**src/rtl/csr_exec_unit.sv**
```systemverilog
// CSR read-modify-write sequencer: reads the target CSR, computes the new value
// for RW/RS/RC (register and immediate forms), issues one write, returns the old value.
module csr_exec_unit #(
   parameter int XLEN   = 32,
   parameter int CSR_AW = 12,
   parameter int RF_AW  = 5
) (
   input  logic              i_clk,
   input  logic              i_rst,
   input  logic              i_halt,
   input  logic              i_req_valid,
   output logic              o_req_ready,
   input  logic [2:0]        i_req_funct3,
   input  logic [CSR_AW-1:0] i_req_csr_addr,
   input  logic [RF_AW-1:0]  i_req_rs1_idx,
   input  logic [XLEN-1:0]   i_req_rs1_data,
   input  logic [RF_AW-1:0]  i_req_rd_addr,
   output logic              o_csr_read_en,
   output logic [CSR_AW-1:0] o_csr_read_addr,
   input  logic [XLEN-1:0]   i_csr_read_data,
   output logic              o_csr_write_en,
   output logic [CSR_AW-1:0] o_csr_write_addr,
   output logic [XLEN-1:0]   o_csr_write_data,
   output logic              o_wb_valid,
   input  logic              i_wb_ready,
   output logic [RF_AW-1:0]  o_wb_rd_addr,
   output logic [XLEN-1:0]   o_wb_data,
   output logic              o_illegal
);

   // state   | meaning
   // S_IDLE  | ready for a new op
   // S_READ  | read strobe to CSR file
   // S_CAPT  | capture old value, legality check
   // S_WRITE | single write strobe (if needed)
   // S_RESP  | old value offered to writeback
   typedef enum logic [2:0] {S_IDLE, S_READ, S_CAPT, S_WRITE, S_RESP} state_t;

   state_t              r_state;
   state_t              w_state_nxt;
   logic [2:0]          r_funct3;
   logic [CSR_AW-1:0]   r_addr;
   logic [RF_AW-1:0]    r_rd;
   logic [RF_AW-1:0]    r_idx;
   logic [XLEN-1:0]     r_operand;
   logic [XLEN-1:0]     r_old;
   logic                r_wr_req;

   logic                w_accept;
   logic                w_wr_req;
   logic                w_illegal_op;
   logic [XLEN-1:0]     w_operand_in;
   logic [XLEN-1:0]     w_new_val;

   assign w_accept     = (r_state == S_IDLE) && i_req_valid && !i_halt;
   assign w_operand_in = i_req_funct3[2] ? {{(XLEN-RF_AW){1'b0}}, i_req_rs1_idx} : i_req_rs1_data;

   // set/clear with a zero source is a pure read and must not touch read-only CSRs
   assign w_wr_req     = (r_funct3[1:0] == 2'b01) || (r_idx != '0);
   assign w_illegal_op = (r_funct3[1:0] == 2'b00) ||
                         (w_wr_req && (r_addr[CSR_AW-1 -: 2] == 2'b11));

   always_comb begin
      w_new_val = r_old & ~r_operand;
      case (r_funct3[1:0])
         2'b01:   w_new_val = r_operand;
         2'b10:   w_new_val = r_old | r_operand;
         default: w_new_val = r_old & ~r_operand;
      endcase
   end

   always_ff @(posedge i_clk or posedge i_rst) begin
      if (i_rst) begin
         r_state   <= S_IDLE;
         r_funct3  <= '0;
         r_addr    <= '0;
         r_rd      <= '0;
         r_idx     <= '0;
         r_operand <= '0;
         r_old     <= '0;
         r_wr_req  <= 1'b0;
      end else begin
         r_state <= w_state_nxt;
         if (w_accept) begin
            r_funct3  <= i_req_funct3;
            r_addr    <= i_req_csr_addr;
            r_rd      <= i_req_rd_addr;
            r_idx     <= i_req_rs1_idx;
            r_operand <= w_operand_in;
         end
         // read data is only valid the cycle after the strobe, so capture on the advancing edge
         if ((r_state == S_CAPT) && !i_halt) begin
            r_old    <= i_csr_read_data;
            r_wr_req <= w_wr_req;
         end
      end
   end

   always_comb begin
      w_state_nxt      = r_state;
      o_req_ready      = 1'b0;
      o_csr_read_en    = 1'b0;
      o_csr_read_addr  = '0;
      o_csr_write_en   = 1'b0;
      o_csr_write_addr = '0;
      o_csr_write_data = '0;
      o_wb_valid       = 1'b0;
      o_wb_rd_addr     = '0;
      o_wb_data        = '0;
      o_illegal        = 1'b0;
      case (r_state)
         S_IDLE: begin
            o_req_ready = !i_halt;
            if (w_accept) w_state_nxt = S_READ;
         end
         S_READ: begin
            o_csr_read_en   = 1'b1;
            o_csr_read_addr = r_addr;
            if (!i_halt) w_state_nxt = S_CAPT;
         end
         S_CAPT: begin
            if (!i_halt) begin
               o_illegal   = w_illegal_op;
               w_state_nxt = w_illegal_op ? S_IDLE : S_WRITE;
            end
         end
         S_WRITE: begin
            o_csr_write_en   = r_wr_req && !i_halt;
            o_csr_write_addr = r_addr;
            o_csr_write_data = w_new_val;
            if (!i_halt) w_state_nxt = S_RESP;
         end
         S_RESP: begin
            o_wb_valid   = 1'b1;
            o_wb_rd_addr = r_rd;
            o_wb_data    = r_old;
            if (i_wb_ready && !i_halt) w_state_nxt = S_IDLE;
         end
         default: w_state_nxt = S_IDLE;
      endcase
   end

endmodule

```
**config.mk**
```make
export PLATFORM = asap7
export DESIGN_NAME = csr_exec_unit
export DESIGN_NICKNAME = d
export VERILOG_FILES = /design/src/rtl/csr_exec_unit.sv
export SDC_FILE = /design/constraint.sdc
export NUM_CORES = 1
export LEC_CHECK = 0
export ABC_AREA = 1
export BUFFER_PORTS_ARGS = -buffer_cell BUFx2_ASAP7_75t_R
export CORE_MARGIN = 0.5
export CORE_UTILIZATION = 25
export CORNER = WC
export CTS_BUF_LIST = BUFx2_ASAP7_75t_R BUFx4_ASAP7_75t_R BUFx8_ASAP7_75t_R
export CTS_CLUSTER_DIAMETER = 40
export DETAILED_ROUTE_END_ITERATION = 10
export PLACE_DENSITY_LB_ADDON = 0.12
export REMOVE_ABC_BUFFERS = 1
export SLEW_MARGIN = 15
export SYNTH_ARGS = -nofsm -noshare
export SYNTH_HDL_FRONTEND = slang
export SYNTH_SLANG_ARGS = --single-unit
```
**constraint.sdc**
```tcl
# times in ps, capacitances in fF
create_clock -name i_clk -period 820 [get_ports i_clk]
set_input_delay 41 -clock i_clk [delete_from_list [all_inputs] [get_ports i_clk]]
set_output_delay 41 -clock i_clk [all_outputs]
set_load 5 [all_outputs]
```
After elaboration in Yosys (flattened, before gate mapping):

Index checks and enable logic that the tools add are counted.

* memories: 0
* bits in read-only memories: 0
* logic and storage cells: 56
* RAM bits: 0
* output and inout port bits: 98
* bits in registers: 92
* latch bits: 0
* input bits: 94

* $lt $le $gt $ge: 0
* shifts and indexed selects: 0
* div/mod/pow operators: 0
* multiply operators: 0
* bitwise logic cells: 3
* reduce and logical (&&, ||, !) cells: 13
* muxes and demuxes: 20
* equality and inequality tests: 12
* add/subtract/negate cells: 0

Operators by type and width (count)
* 2-to-1 mux 32 bit: 3
* case mux 32 bit (2 select lines): 1
* AND 32 bit: 1
* inverter 32 bit: 1
* bitwise OR 32 bit: 1
* 2-to-1 mux 12 bit: 2
* 2-to-1 mux 3 bit: 5
* case mux 3 bit (5 select lines): 1
* inequality test 2 bit (second input constant): 5
* == test 3 x 2 -> 1 bit (second input constant): 2
* logical AND 1 bit: 6
* 2-to-1 mux 1 bit: 6
* 2-to-1 mux 5 bit: 1
* AND reduction 5 bit: 1
* nonzero test 5 bit: 1
* == test 2 bit (second input constant): 2
* == test 3 x 1 -> 1 bit (second input constant): 1
* == test 3 bit (second input constant): 1
* logical NOT 3 bit: 1
* == test 2 x 1 -> 1 bit (second input constant): 1
* logical NOT 2 bit: 1
* logical OR 1 bit: 2
* 2-to-1 mux 2 bit: 1
* logical NOT 1 bit: 1

Longest topological paths before layout:

Gate-level depths: netlist of run 1.

* depth in word-level cells: 7
* mapped depth: 7
* gate-level depth less buffers: 6

Least setup slack after synthesis of run 1:

Ideal clock, no wire load.

* path kind: reg-to-output
* start point: register r_state[0]
* end point: output o_csr_read_addr[0]
* data required time: 779.0 ps
* slack: 422.7 ps
* path buffers: 2
* arrival time: 356.3 ps
* cell stages (with the launch flop): 7
* path through: DFFASRHQNx1 -> INVx1 -> AND3x1 -> BUFx3 -> INVx1 -> BUFx3 -> NOR2x1

* longest elaborated chain between the ends: 2

RTL lines
* start: declaration: RTL line 39 `state_t r_state;`
* start signal: assignment: RTL line 83 `r_state <= w_state_nxt;`
* == test 3 x 1 -> 1 bit: RTL line 111 `case (r_state)`
* 2-to-1 mux 12 bit: RTL line 111
* end: declaration: RTL line 19 `output logic [CSR_AW-1:0] o_csr_read_addr,`

No other way between the ends.

Worst setup path after layout of run 1:

* start point: register r_state[0]
* end point: output o_csr_write_addr[1]

* longest elaborated chain between the ends: 2

RTL lines
* == test 3 x 2 -> 1 bit: RTL line 111
* 2-to-1 mux 12 bit: RTL line 111
* end: declaration: RTL line 22 `output logic [CSR_AW-1:0] o_csr_write_addr,`

No other way between the ends.

==> impl_metrics.env, run 1 <==
export IMPL_outcome="complete, no violations"
export IMPL_max_freq_mhz=1552
export IMPL_via_per_inst=5.861
export IMPL_hold_class="in2reg"
export IMPL_clk_path_buf_depth=2
export IMPL_whs_path_depth=4
export IMPL_slew_headroom=0.1984
export IMPL_syn_to_final_growth_pct=33.44
export IMPL_synth_top_cell_area_share=0.4376
export IMPL_drtIter0Drc=80
export IMPL_m2_usage=0.1682
export IMPL_synth_seq_cells=92
export IMPL_grtUsagem4=0.02387
export IMPL_htree_levels=3
export IMPL_drive_above_1_share=0.4612
export IMPL_hp_start="i_csr_read_data[29]"
export IMPL_nets=1069
export IMPL_yosysSeqAreaShare=0.4376
export IMPL_clk_latency_ps=98
export IMPL_power_density_nw_per_um2=5506
export IMPL_die_w_um=18.85
export IMPL_crit_chain="INVx1, AND3x1, INVx1, NOR2x1, BUFx2"
export IMPL_final_common_cell="BUFx2"
export IMPL_grt_pass1_wl_mm=3.251
export IMPL_tritoncts="built"
export IMPL_design_core_area_um2=311.8
export IMPL_synth_cells=627
export IMPL_ir_worst_vdd_uv=1480
export IMPL_maxCapViolCount=0
export IMPL_slowest_stage="INVx1"
export IMPL_critPathRequiredTime_ps=779
export IMPL_fin_skew_ps=7.397
export IMPL_cp_start_kind="flop"
export IMPL_vias=6506
export IMPL_arrival_ps=603
export IMPL_io_pins=192
export IMPL_finalWirelength_mm=2.071
export IMPL_grt_setup_unrepaired="no"
export IMPL_ant_nets=0
export IMPL_place_gp_congestion=0.5328
export IMPL_grt_pass1_vias=6355
export IMPL_die_area_um2=355.5
export IMPL_ys_top_cells_by_area="DFFASRHQNx1 (44%), AO21x1 (14%), NOR2x1 (9.2%)"
export IMPL_syn_area_um2=79.69
export IMPL_grtUsagem3=0.1400
export IMPL_worst_slew_pin_slew_ps=256.5
export IMPL_hold_end="r_old[29]"
export IMPL_wl_per_cell_um=1.866
export IMPL_dp_hpwl_mm=1.385
export IMPL_fillers=1658
export IMPL_path_common_cell="INVx1"
export IMPL_clockRootBuffer="BUFx4"
export IMPL_setup_viol_count_final=0
export IMPL_synth_area_leader_cell="DFFASRHQNx1"
export IMPL_path_clk_slew_ps=48
export IMPL_die_h_um=18.85
export IMPL_antenna_cells=0
export IMPL_r2r_start="r_state[2]"
export IMPL_busiest_layer="M2"
export IMPL_leakagePower_nw=1164
export IMPL_drc=0
export IMPL_r2r_slack_ps=301
export IMPL_worstRegToRegCells=6
export IMPL_cts_sinks=92
export IMPL_tns_ps=0
export IMPL_final_cell_mix="BUFx2 (319), AO21x1 (126), DFFASRHQNx1 (92), TIEHIx1 (92), NOR2x1 (84)"
export IMPL_cts_resized_gates=0
export IMPL_critPathKind="reg2out"
export IMPL_hold_buffers=115
export IMPL_syn_area_per_cell_um2=0.1271
export IMPL_overflow=0
export IMPL_initial_core_util=0.2556
export IMPL_firstDrtPassIters=3
export IMPL_cp_max_fo=19
export IMPL_finalHoldViolations=0
export IMPL_r2r_end="r_operand[3]"
export IMPL_slowest_delay_ps=136
export IMPL_finish_utilization=0.3411
export IMPL_rows=65
export IMPL_grt_max_degree=65
export IMPL_maxSlewViolCount=0
export IMPL_yosysWarnings=1
export IMPL_end_kind="output port"
export IMPL_portBuffers=191
export IMPL_grt_total_usage=0.07236
export IMPL_post_route_min_period_ps=644.4
export IMPL_cts_setup_buffers=0
export IMPL_synth_distinct_cells=23
export IMPL_cts_made_buffers=9
export IMPL_finalCritPeriodShare=0.7858
==> worst max-delay path, delay by kind of cell (launching register included) <==
kind,cells,cell delay (ps)
DFF,1,123
buffers and inverters,3,230
and+or+nand+nor,2,147
==> final cells by class <==
cell class	count	area, um2	area share
inverter	83	3.732	0.03510
clock inverter	4	0.3937	0.003702
tie	92	4.024	0.03784
tap	130	3.791	0.03565
timing repair buffer	321	23.50	0.2210
sequential	92	34.88	0.3279
multi-input combinational	376	34.69	0.3262
clock buffer	12	1.341	0.01261
==> state kept, by name, summed over array words and instances (netlist names) <==
name       count
r_funct3       2
r_addr        12
r_state        3
r_rd           5
r_idx          5
r_old         32
r_operand     32
r_wr_req       1
==> routing by layer <==
layer / vias up / wire [um]
M1: 2572 / -
M2: 3504 / 898
M3: 315 / 957
M4: 115 / 141
M5: 0 / 73
M6: 0 / 0
M7: - / 0
==> logic make-up (layout without fill, tap and decap cells) <==
group,count (synthesis),after routing,share of synthesized area
AOI/OAI and AO/OA,167,167,0.1985
xor gates and xnor gates,1,1,0.002012
buffers and inverters,158,420,0.1266
DFF,92,92,0.4376
other,1,92,0.0005488
and+or+nand+nor,208,208,0.2347
==> through the flow <==
stage | hold slack, ps | instances | cell area, um2 | worst slack (ps) | power (mW)
5_1_grt | 0.4467 | 1110 | 106.3 | 127.1 | 0.6143
4_1_cts | 2.135 | 1104 | 105.9 | 160.2 | 0.5924
6_report | 8.125 | 1110 | 106.3 | 175.6 | 0.5855
3_3_place_gp | 77.22 | 973 | 95.79 | 275.1 | 0.5214
3_5_place_dp | 77.36 | 973 | 95.79 | 278.1 | 0.5216
2_1_floorplan | 51.60 | 643 | 77.24 | 274.1 | 0.4469
==> power breakdown <==
group,leakage [nW],internal (mW),switching (mW)
Clock,29.1,0.0252,0.0380
Sequential,207,0.166,0.0364
Combinational,928,0.137,0.182
Total,1160,0.328,0.256
==> cells in the mapped netlist (all sizes together) <==
library cell / instances
OA211: 32
NOR2: 85
NAND3: 1
AO32: 1
AND3: 38
BUF: 75
NOR3: 2
AOI22: 1
AO21: 126
AOI21: 6
INV: 83
TIEHI: 1
NAND2: 10
XOR2: 1
AND2: 72
DFFASRHQN: 92
OA21: 1
==> how the worst max path moves through the flow <==
stage	start	slack (ps)	to	depth (start not counted)
after floorplan	r_state[1]	274	o_illegal	4
after global placement	r_state[0]	275	o_csr_write_addr[6]	5
after detailed placement	r_state[0]	278	o_csr_write_addr[3]	5
after CTS	r_state[0]	160	o_csr_write_addr[3]	5
after global routing	r_state[0]	127	o_csr_write_addr[1]	5
final	r_state[0]	176	o_csr_write_addr[1]	5
No activity file was read; power rests on OpenSTA's default activity.
==> inputs of run 2 (changes only) <==
==> constraint.sdc (replaced) <==
# times in ps, capacitances in fF
create_clock -name i_clk -period 650 [get_ports i_clk]
set_input_delay 32.5 -clock i_clk [delete_from_list [all_inputs] [get_ports i_clk]]
set_output_delay 32.5 -clock i_clk [all_outputs]
set_load 5 [all_outputs]
==> run 2 against run 1 <==
Compared with the run above: sequential power increased by 26%; flip-flop and latch count unchanged; hold slack got worse by 3.7 ps; count of clock-buffer cells in the layout unchanged; clock skew decreased by 0.68 ps; combinational power increased by 27%; first-iteration DRC count increased by 26%; non-clock buffer count increased by 21; cell count increased by 1.9%; via count increased by 2.6%; highest routed layer unchanged.
==> impl_metrics.env, run 2 (synthesis gave the netlist of run 1 again) <==
export IMPL_outcome="complete, no violations"
export IMPL_post_route_min_period_ps=571.1
export IMPL_syn_to_final_growth_pct=35.51
export IMPL_vias=6676
export IMPL_dp_hpwl_mm=1.387
export IMPL_path_clk_slew_ps=45
export IMPL_die_h_um=18.85
export IMPL_finalCritPeriodShare=0.8787
export IMPL_die_w_um=18.85
export IMPL_place_gp_congestion=0.5231
export IMPL_grt_pass1_wl_mm=3.271
export IMPL_place_inst=974
export IMPL_power_density_nw_per_um2=6877
export IMPL_regArea_um2=34.88
export IMPL_maxSlewViolCount=0
export IMPL_grt_total_usage=0.07275
export IMPL_cts_made_buffers=9
export IMPL_critPathRequiredTime_ps=618
export IMPL_via_per_inst=5.903
export IMPL_ir_worst_vdd_uv=2004
export IMPL_whs_ps=4.429
export IMPL_fin_ws_ps=78.87
export IMPL_tritoncts="built"
export IMPL_critPathKind="reg2out"
export IMPL_antenna_cells=0
export IMPL_finalWirelength_mm=2.106
export IMPL_arrival_ps=539
export IMPL_leakagePower_nw=1192
export IMPL_drt_m2_wl_um=896
export IMPL_final_cells=1131
export IMPL_wl_per_cell_um=1.862
export IMPL_rows=65
export IMPL_r2r_slack_ps=173
export IMPL_multiInputGateArea_um2=34.69
export IMPL_cp_max_fo=23
export IMPL_grt_setup_unrepaired="no"
export IMPL_end_kind="output port"
export IMPL_worst_slew_pin_slew_ps=228.5
export IMPL_finish_utilization=0.3464
export IMPL_hold_buffers=138
export IMPL_finalHoldViolations=0
export IMPL_wl_m4_um=147
export IMPL_io_pins=192
export IMPL_slew_headroom=0.2860
export IMPL_htree_levels=3
export IMPL_firstDrtPassIters=3
export IMPL_pre_cts_ws_ps=173.9
export IMPL_clk_path_buf_depth=2
export IMPL_max_freq_mhz=1751
export IMPL_maxCapViolCount=0
export IMPL_top_regs="r_old x32, r_operand x32, r_addr x12"
export IMPL_cp_start_kind="flop"
export IMPL_overflow=0
export IMPL_die_area_um2=355.5
export IMPL_nets=1090
export IMPL_cts_resized_gates=0
export IMPL_final_cell_mix="BUFx2 (338), AO21x1 (126), DFFASRHQNx1 (92), TIEHIx1 (92), NOR2x1 (84)"
export IMPL_grt_pass1_vias=6491
export IMPL_portBuffers=191
export IMPL_fin_skew_ps=6.716
export IMPL_cts_setup_buffers=0
export IMPL_clk_latency_ps=97
export IMPL_ant_nets=0
export IMPL_drive_above_1_share=0.4725
export IMPL_setup_viol_count_final=0
export IMPL_initial_core_util=0.2556
export IMPL_tns_ps=0
export IMPL_final_common_cell="BUFx2"
export IMPL_design_core_area_um2=311.8
export IMPL_drc=0
export IMPL_dr_wl_m3_um=994
export IMPL_clockRootBuffer="BUFx4"
export IMPL_cts_sinks=92
export IMPL_drtIter0Drc=101
export IMPL_fillers=1663
export IMPL_routed_top_layer="M5"
export IMPL_grt_max_degree=58
export IMPL_hold_class="in2reg"
-- run 2: cell count changes in the layout (fill, tap and decap cells not counted) --
| cell | change |
|---|---|
| BUFx3 | +1 |
| BUFx6f | +2 |
| BUFx5 | -1 |
| BUFx2 | +19 |
-- run 2: final timing paths --
| kind | to | from | cells past startpoint |
|---|---|---|---|
| min in group asynchronous | r_rd[0] | i_rst | 4 |
| worst min register to register | r_wr_req | r_wr_req | 2 |
| max in group asynchronous | r_old[0] | i_rst | 5 |
| worst max register to register | r_funct3[1] | r_state[2] | 5 |
| worst min-delay path | r_old[20] | i_csr_read_data[20] | 4 |
| worst max-delay path | o_wb_data[22] | r_state[1] | 5 |
-- run 2: worst max-delay path, cell delays in order, from the launching register on --
cell and delay, ps:
DFFASRHQNx1 122, NAND2x2 30, NOR2x1 94, BUFx3 97, AND2x2 49, BUFx2 42
-- run 2: per-stage QoR --
step / cell area [um2] / power, mW
2_1_floorplan: 77.24 / 0.5636
3_3_place_gp: 95.98 / 0.6588
3_5_place_dp: 95.98 / 0.6589
4_1_cts: 107.8 / 0.7513
5_1_grt: 108.0 / 0.7784
6_report: 108.0 / 0.7427
-- run 2: layout make-up --
| cell class | instances | share of cell area |
|---|---|---|
| flip-flops and latches | 92 | 0.3229 |
| tie cells | 92 | 0.03726 |
| well taps | 130 | 0.03510 |
| repair buffers | 342 | 0.2329 |
| inverters | 83 | 0.03456 |
| clock inverters | 4 | 0.003645 |
| multi-input cells | 376 | 0.3212 |
| clock buffers | 12 | 0.01242 |
-- run 2: report_power, final --
group / leakage, nW / switching [mW] / internal, mW
sequential: 207 / 0.0456 / 0.209
combinational: 955 / 0.231 / 0.175
clock: 29.1 / 0.0493 / 0.0319
total: 1190 / 0.326 / 0.416
-- run 2: per-layer routing --
| metal | vias to the layer above | global-route usage |
|---|---|---|
| M7 | - | 0 |
| M4 | 111 | 0.02518 |
| M2 | 3633 | 0.1677 |
| M6 | 0 | 0 |
| M3 | 318 | 0.1440 |
| M1 | 2614 | - |
| M5 | 0 | 0.01851 |
==> inputs of run 3 (changes only) <==
==> constraint.sdc (replaced) <==
# times in ps, capacitances in fF
create_clock -name i_clk -period 500 [get_ports i_clk]
set_input_delay 25 -clock i_clk [delete_from_list [all_inputs] [get_ports i_clk]]
set_output_delay 25 -clock i_clk [all_outputs]
set_load 5 [all_outputs]
==> run 3 against run 2 <==
Compared with the run above: cell count increased by 7.8%; combinational power up 48%; register-to-register slack worse by 120 ps; non-clock buffer count is 87 higher; clock power rose by 18%; routed wire length up 2.3%; utilization increased by 2.4 points; clock skew grew 0.28 ps; hold slack about the same; global-route usage increased by 0.18 points; largest cell class unchanged; largest power group unchanged.
==> impl_metrics.env, run 3 (synthesis gave the netlist of run 1 again) <==
export IMPL_timing_critical_path_buf_inv=3
export IMPL_tns_ps=0
export IMPL_drc=0
export IMPL_portBuffers=191
export IMPL_hold_end="r_operand[2]"
export IMPL_hp_start="i_req_rs1_data[2]"
export IMPL_dp_hpwl_mm=1.433
export IMPL_outcome="complete, no violations"
export IMPL_place_inst=985
export IMPL_post_route_min_period_ps=477.3
export IMPL_die_area_um2=355.5
export IMPL_rows=65
export IMPL_setup_viol_count_final=0
export IMPL_whs_path_depth=4
export IMPL_final_cells=1219
export IMPL_arrival_ps=452
export IMPL_cp_start_kind="flop"
export IMPL_postPlaceCellArea_um2=97.09
export IMPL_finalCritPeriodShare=0.9545
export IMPL_maxSlewViolCount=0
export IMPL_vias=7140
export IMPL_whs_ps=4.399
export IMPL_total_power_mw=1.028
export IMPL_ant_nets=0
export IMPL_drtIter0Drc=91
export IMPL_fillers=1658
export IMPL_slew_headroom=0.2561
export IMPL_critPathKind="reg2out"
export IMPL_grt_pass1_vias=6841
export IMPL_syn_to_final_growth_pct=44.86
export IMPL_ir_worst_vdd_uv=2238
export IMPL_power_density_nw_per_um2=8906
export IMPL_path_clk_slew_ps=45
export IMPL_max_freq_mhz=2095
export IMPL_nets=1178
export IMPL_die_h_um=18.85
export IMPL_final_common_cell="BUFx2"
export IMPL_critPathRequiredTime_ps=475
export IMPL_via_per_inst=5.857
export IMPL_design_core_area_um2=311.8
export IMPL_leakagePower_nw=1318
export IMPL_slowest_delay_ps=114
export IMPL_clockRootBuffer="BUFx4"
export IMPL_r2r_slack_ps=49
export IMPL_finalWirelength_mm=2.155
export IMPL_clk_path_buf_depth=2
export IMPL_r2r_start="r_state[0]"
export IMPL_crit_family="buffers and inverters"
export IMPL_wl_per_cell_um=1.768
export IMPL_grt_pass1_wl_mm=3.381
export IMPL_final_cell_mix="BUFx2 (408), AO21x1 (126), DFFASRHQNx1 (92), TIEHIx1 (92), NOR2x1 (84)"
export IMPL_grt_max_degree=56
export IMPL_hold_class="in2reg"
export IMPL_firstDrtPassIters=4
export IMPL_maxCapViolCount=0
export IMPL_multiInputGateArea_um2=34.86
export IMPL_place_gp_congestion=0.5368
export IMPL_cts_sinks=92
export IMPL_crit_chain="BUFx2, XOR2x2, BUFx6f, OA211x2, BUFx2"
export IMPL_regArea_um2=34.88
export IMPL_clk_latency_ps=98
export IMPL_antenna_cells=0
export IMPL_finalHoldViolations=0
export IMPL_pre_cts_ws_ps=74.35
export IMPL_top_regs="r_old x32, r_operand x32, r_addr x12"
export IMPL_io_pins=192
export IMPL_overflow=0
export IMPL_fin_skew_ps=6.991
export IMPL_cp_max_fo=16
export IMPL_htree_levels=3
export IMPL_tritoncts="built"
export IMPL_die_w_um=18.85
export IMPL_finish_utilization=0.3703
export IMPL_r2r_end="r_rd[3]"
export IMPL_grt_total_usage=0.07451
export IMPL_fin_ws_ps=22.74
export IMPL_path_common_cell="BUFx2"
export IMPL_initial_core_util=0.2556
export IMPL_slowest_stage="DFFASRHQNx1"
export IMPL_cts_made_buffers=9
export IMPL_drive_above_1_share=0.5188
export IMPL_fin_area_um2=115.4
export IMPL_end_kind="output port"
export IMPL_worst_slew_pin_slew_ps=238.1
export IMPL_worstRegToRegCells=8
## run 3: cell count changes in the layout (fill, tap and decap cells not counted), moves of 2 or more
cell and delta:
BUFx6f +8, INVx3 +2, INVx1 -3, BUFx3 +5
BUFx2 +70, BUFx8 -2, INVx2 +4
## run 3: report_power, final
group          leakage (nW)  total (mW)  internal, mW  switching, mW
combinational          1090       0.603         0.280          0.322
clock                  24.5      0.0955        0.0314         0.0641
sequential              207       0.330         0.272         0.0576
total                  1320        1.03         0.583          0.444
## run 3: what timing repair did
item                                    CTS  global route
gates resized for setup                  10            12
setup buffers                             8             4
hold buffers                            193            12
gates cloned                              1             0
endpoints found under the setup margin   94            71
endpoints found under the hold margin   144            12
pin swaps                                 1             2
## run 3: area by class of cell
class / instances / share of cell area
Clock inverter: 7 / 0.007073
Multi-Input combinational cell: 377 / 0.3020
Sequential cell: 92 / 0.3021
Clock buffer: 9 / 0.007957
Tap cell: 130 / 0.03284
Tie cell: 92 / 0.03486
Inverter: 83 / 0.03284
Timing Repair Buffer: 429 / 0.2804
## run 3: per-layer routing
layer	track usage	wire, um	up-vias
M7	0	0	-
M6	0	0	0
M5	0.02441	84	0
M4	0.02365	155	113
M3	0.1454	996	343
M2	0.1712	918	3893
M1	-	-	2791
## run 3: worst min-delay path: stages
cell and delay, ps:
BUFx2 23, BUFx2 26, AO21x1 29, AO21x1 29
## run 3: how the worst max path moves through the flow
stage	slack, ps	from	end	cells past startpoint
final	23	r_funct3[0]	o_csr_write_data[7]	5
after detailed placement	74	r_state[1]	r_old[18]	5
after global routing	-3	r_funct3[0]	o_csr_write_data[21]	6
after CTS	1	r_funct3[0]	o_csr_write_data[7]	6
after floorplan	-30	r_state[1]	o_illegal	4
after global placement	80	r_state[1]	r_old[29]	5
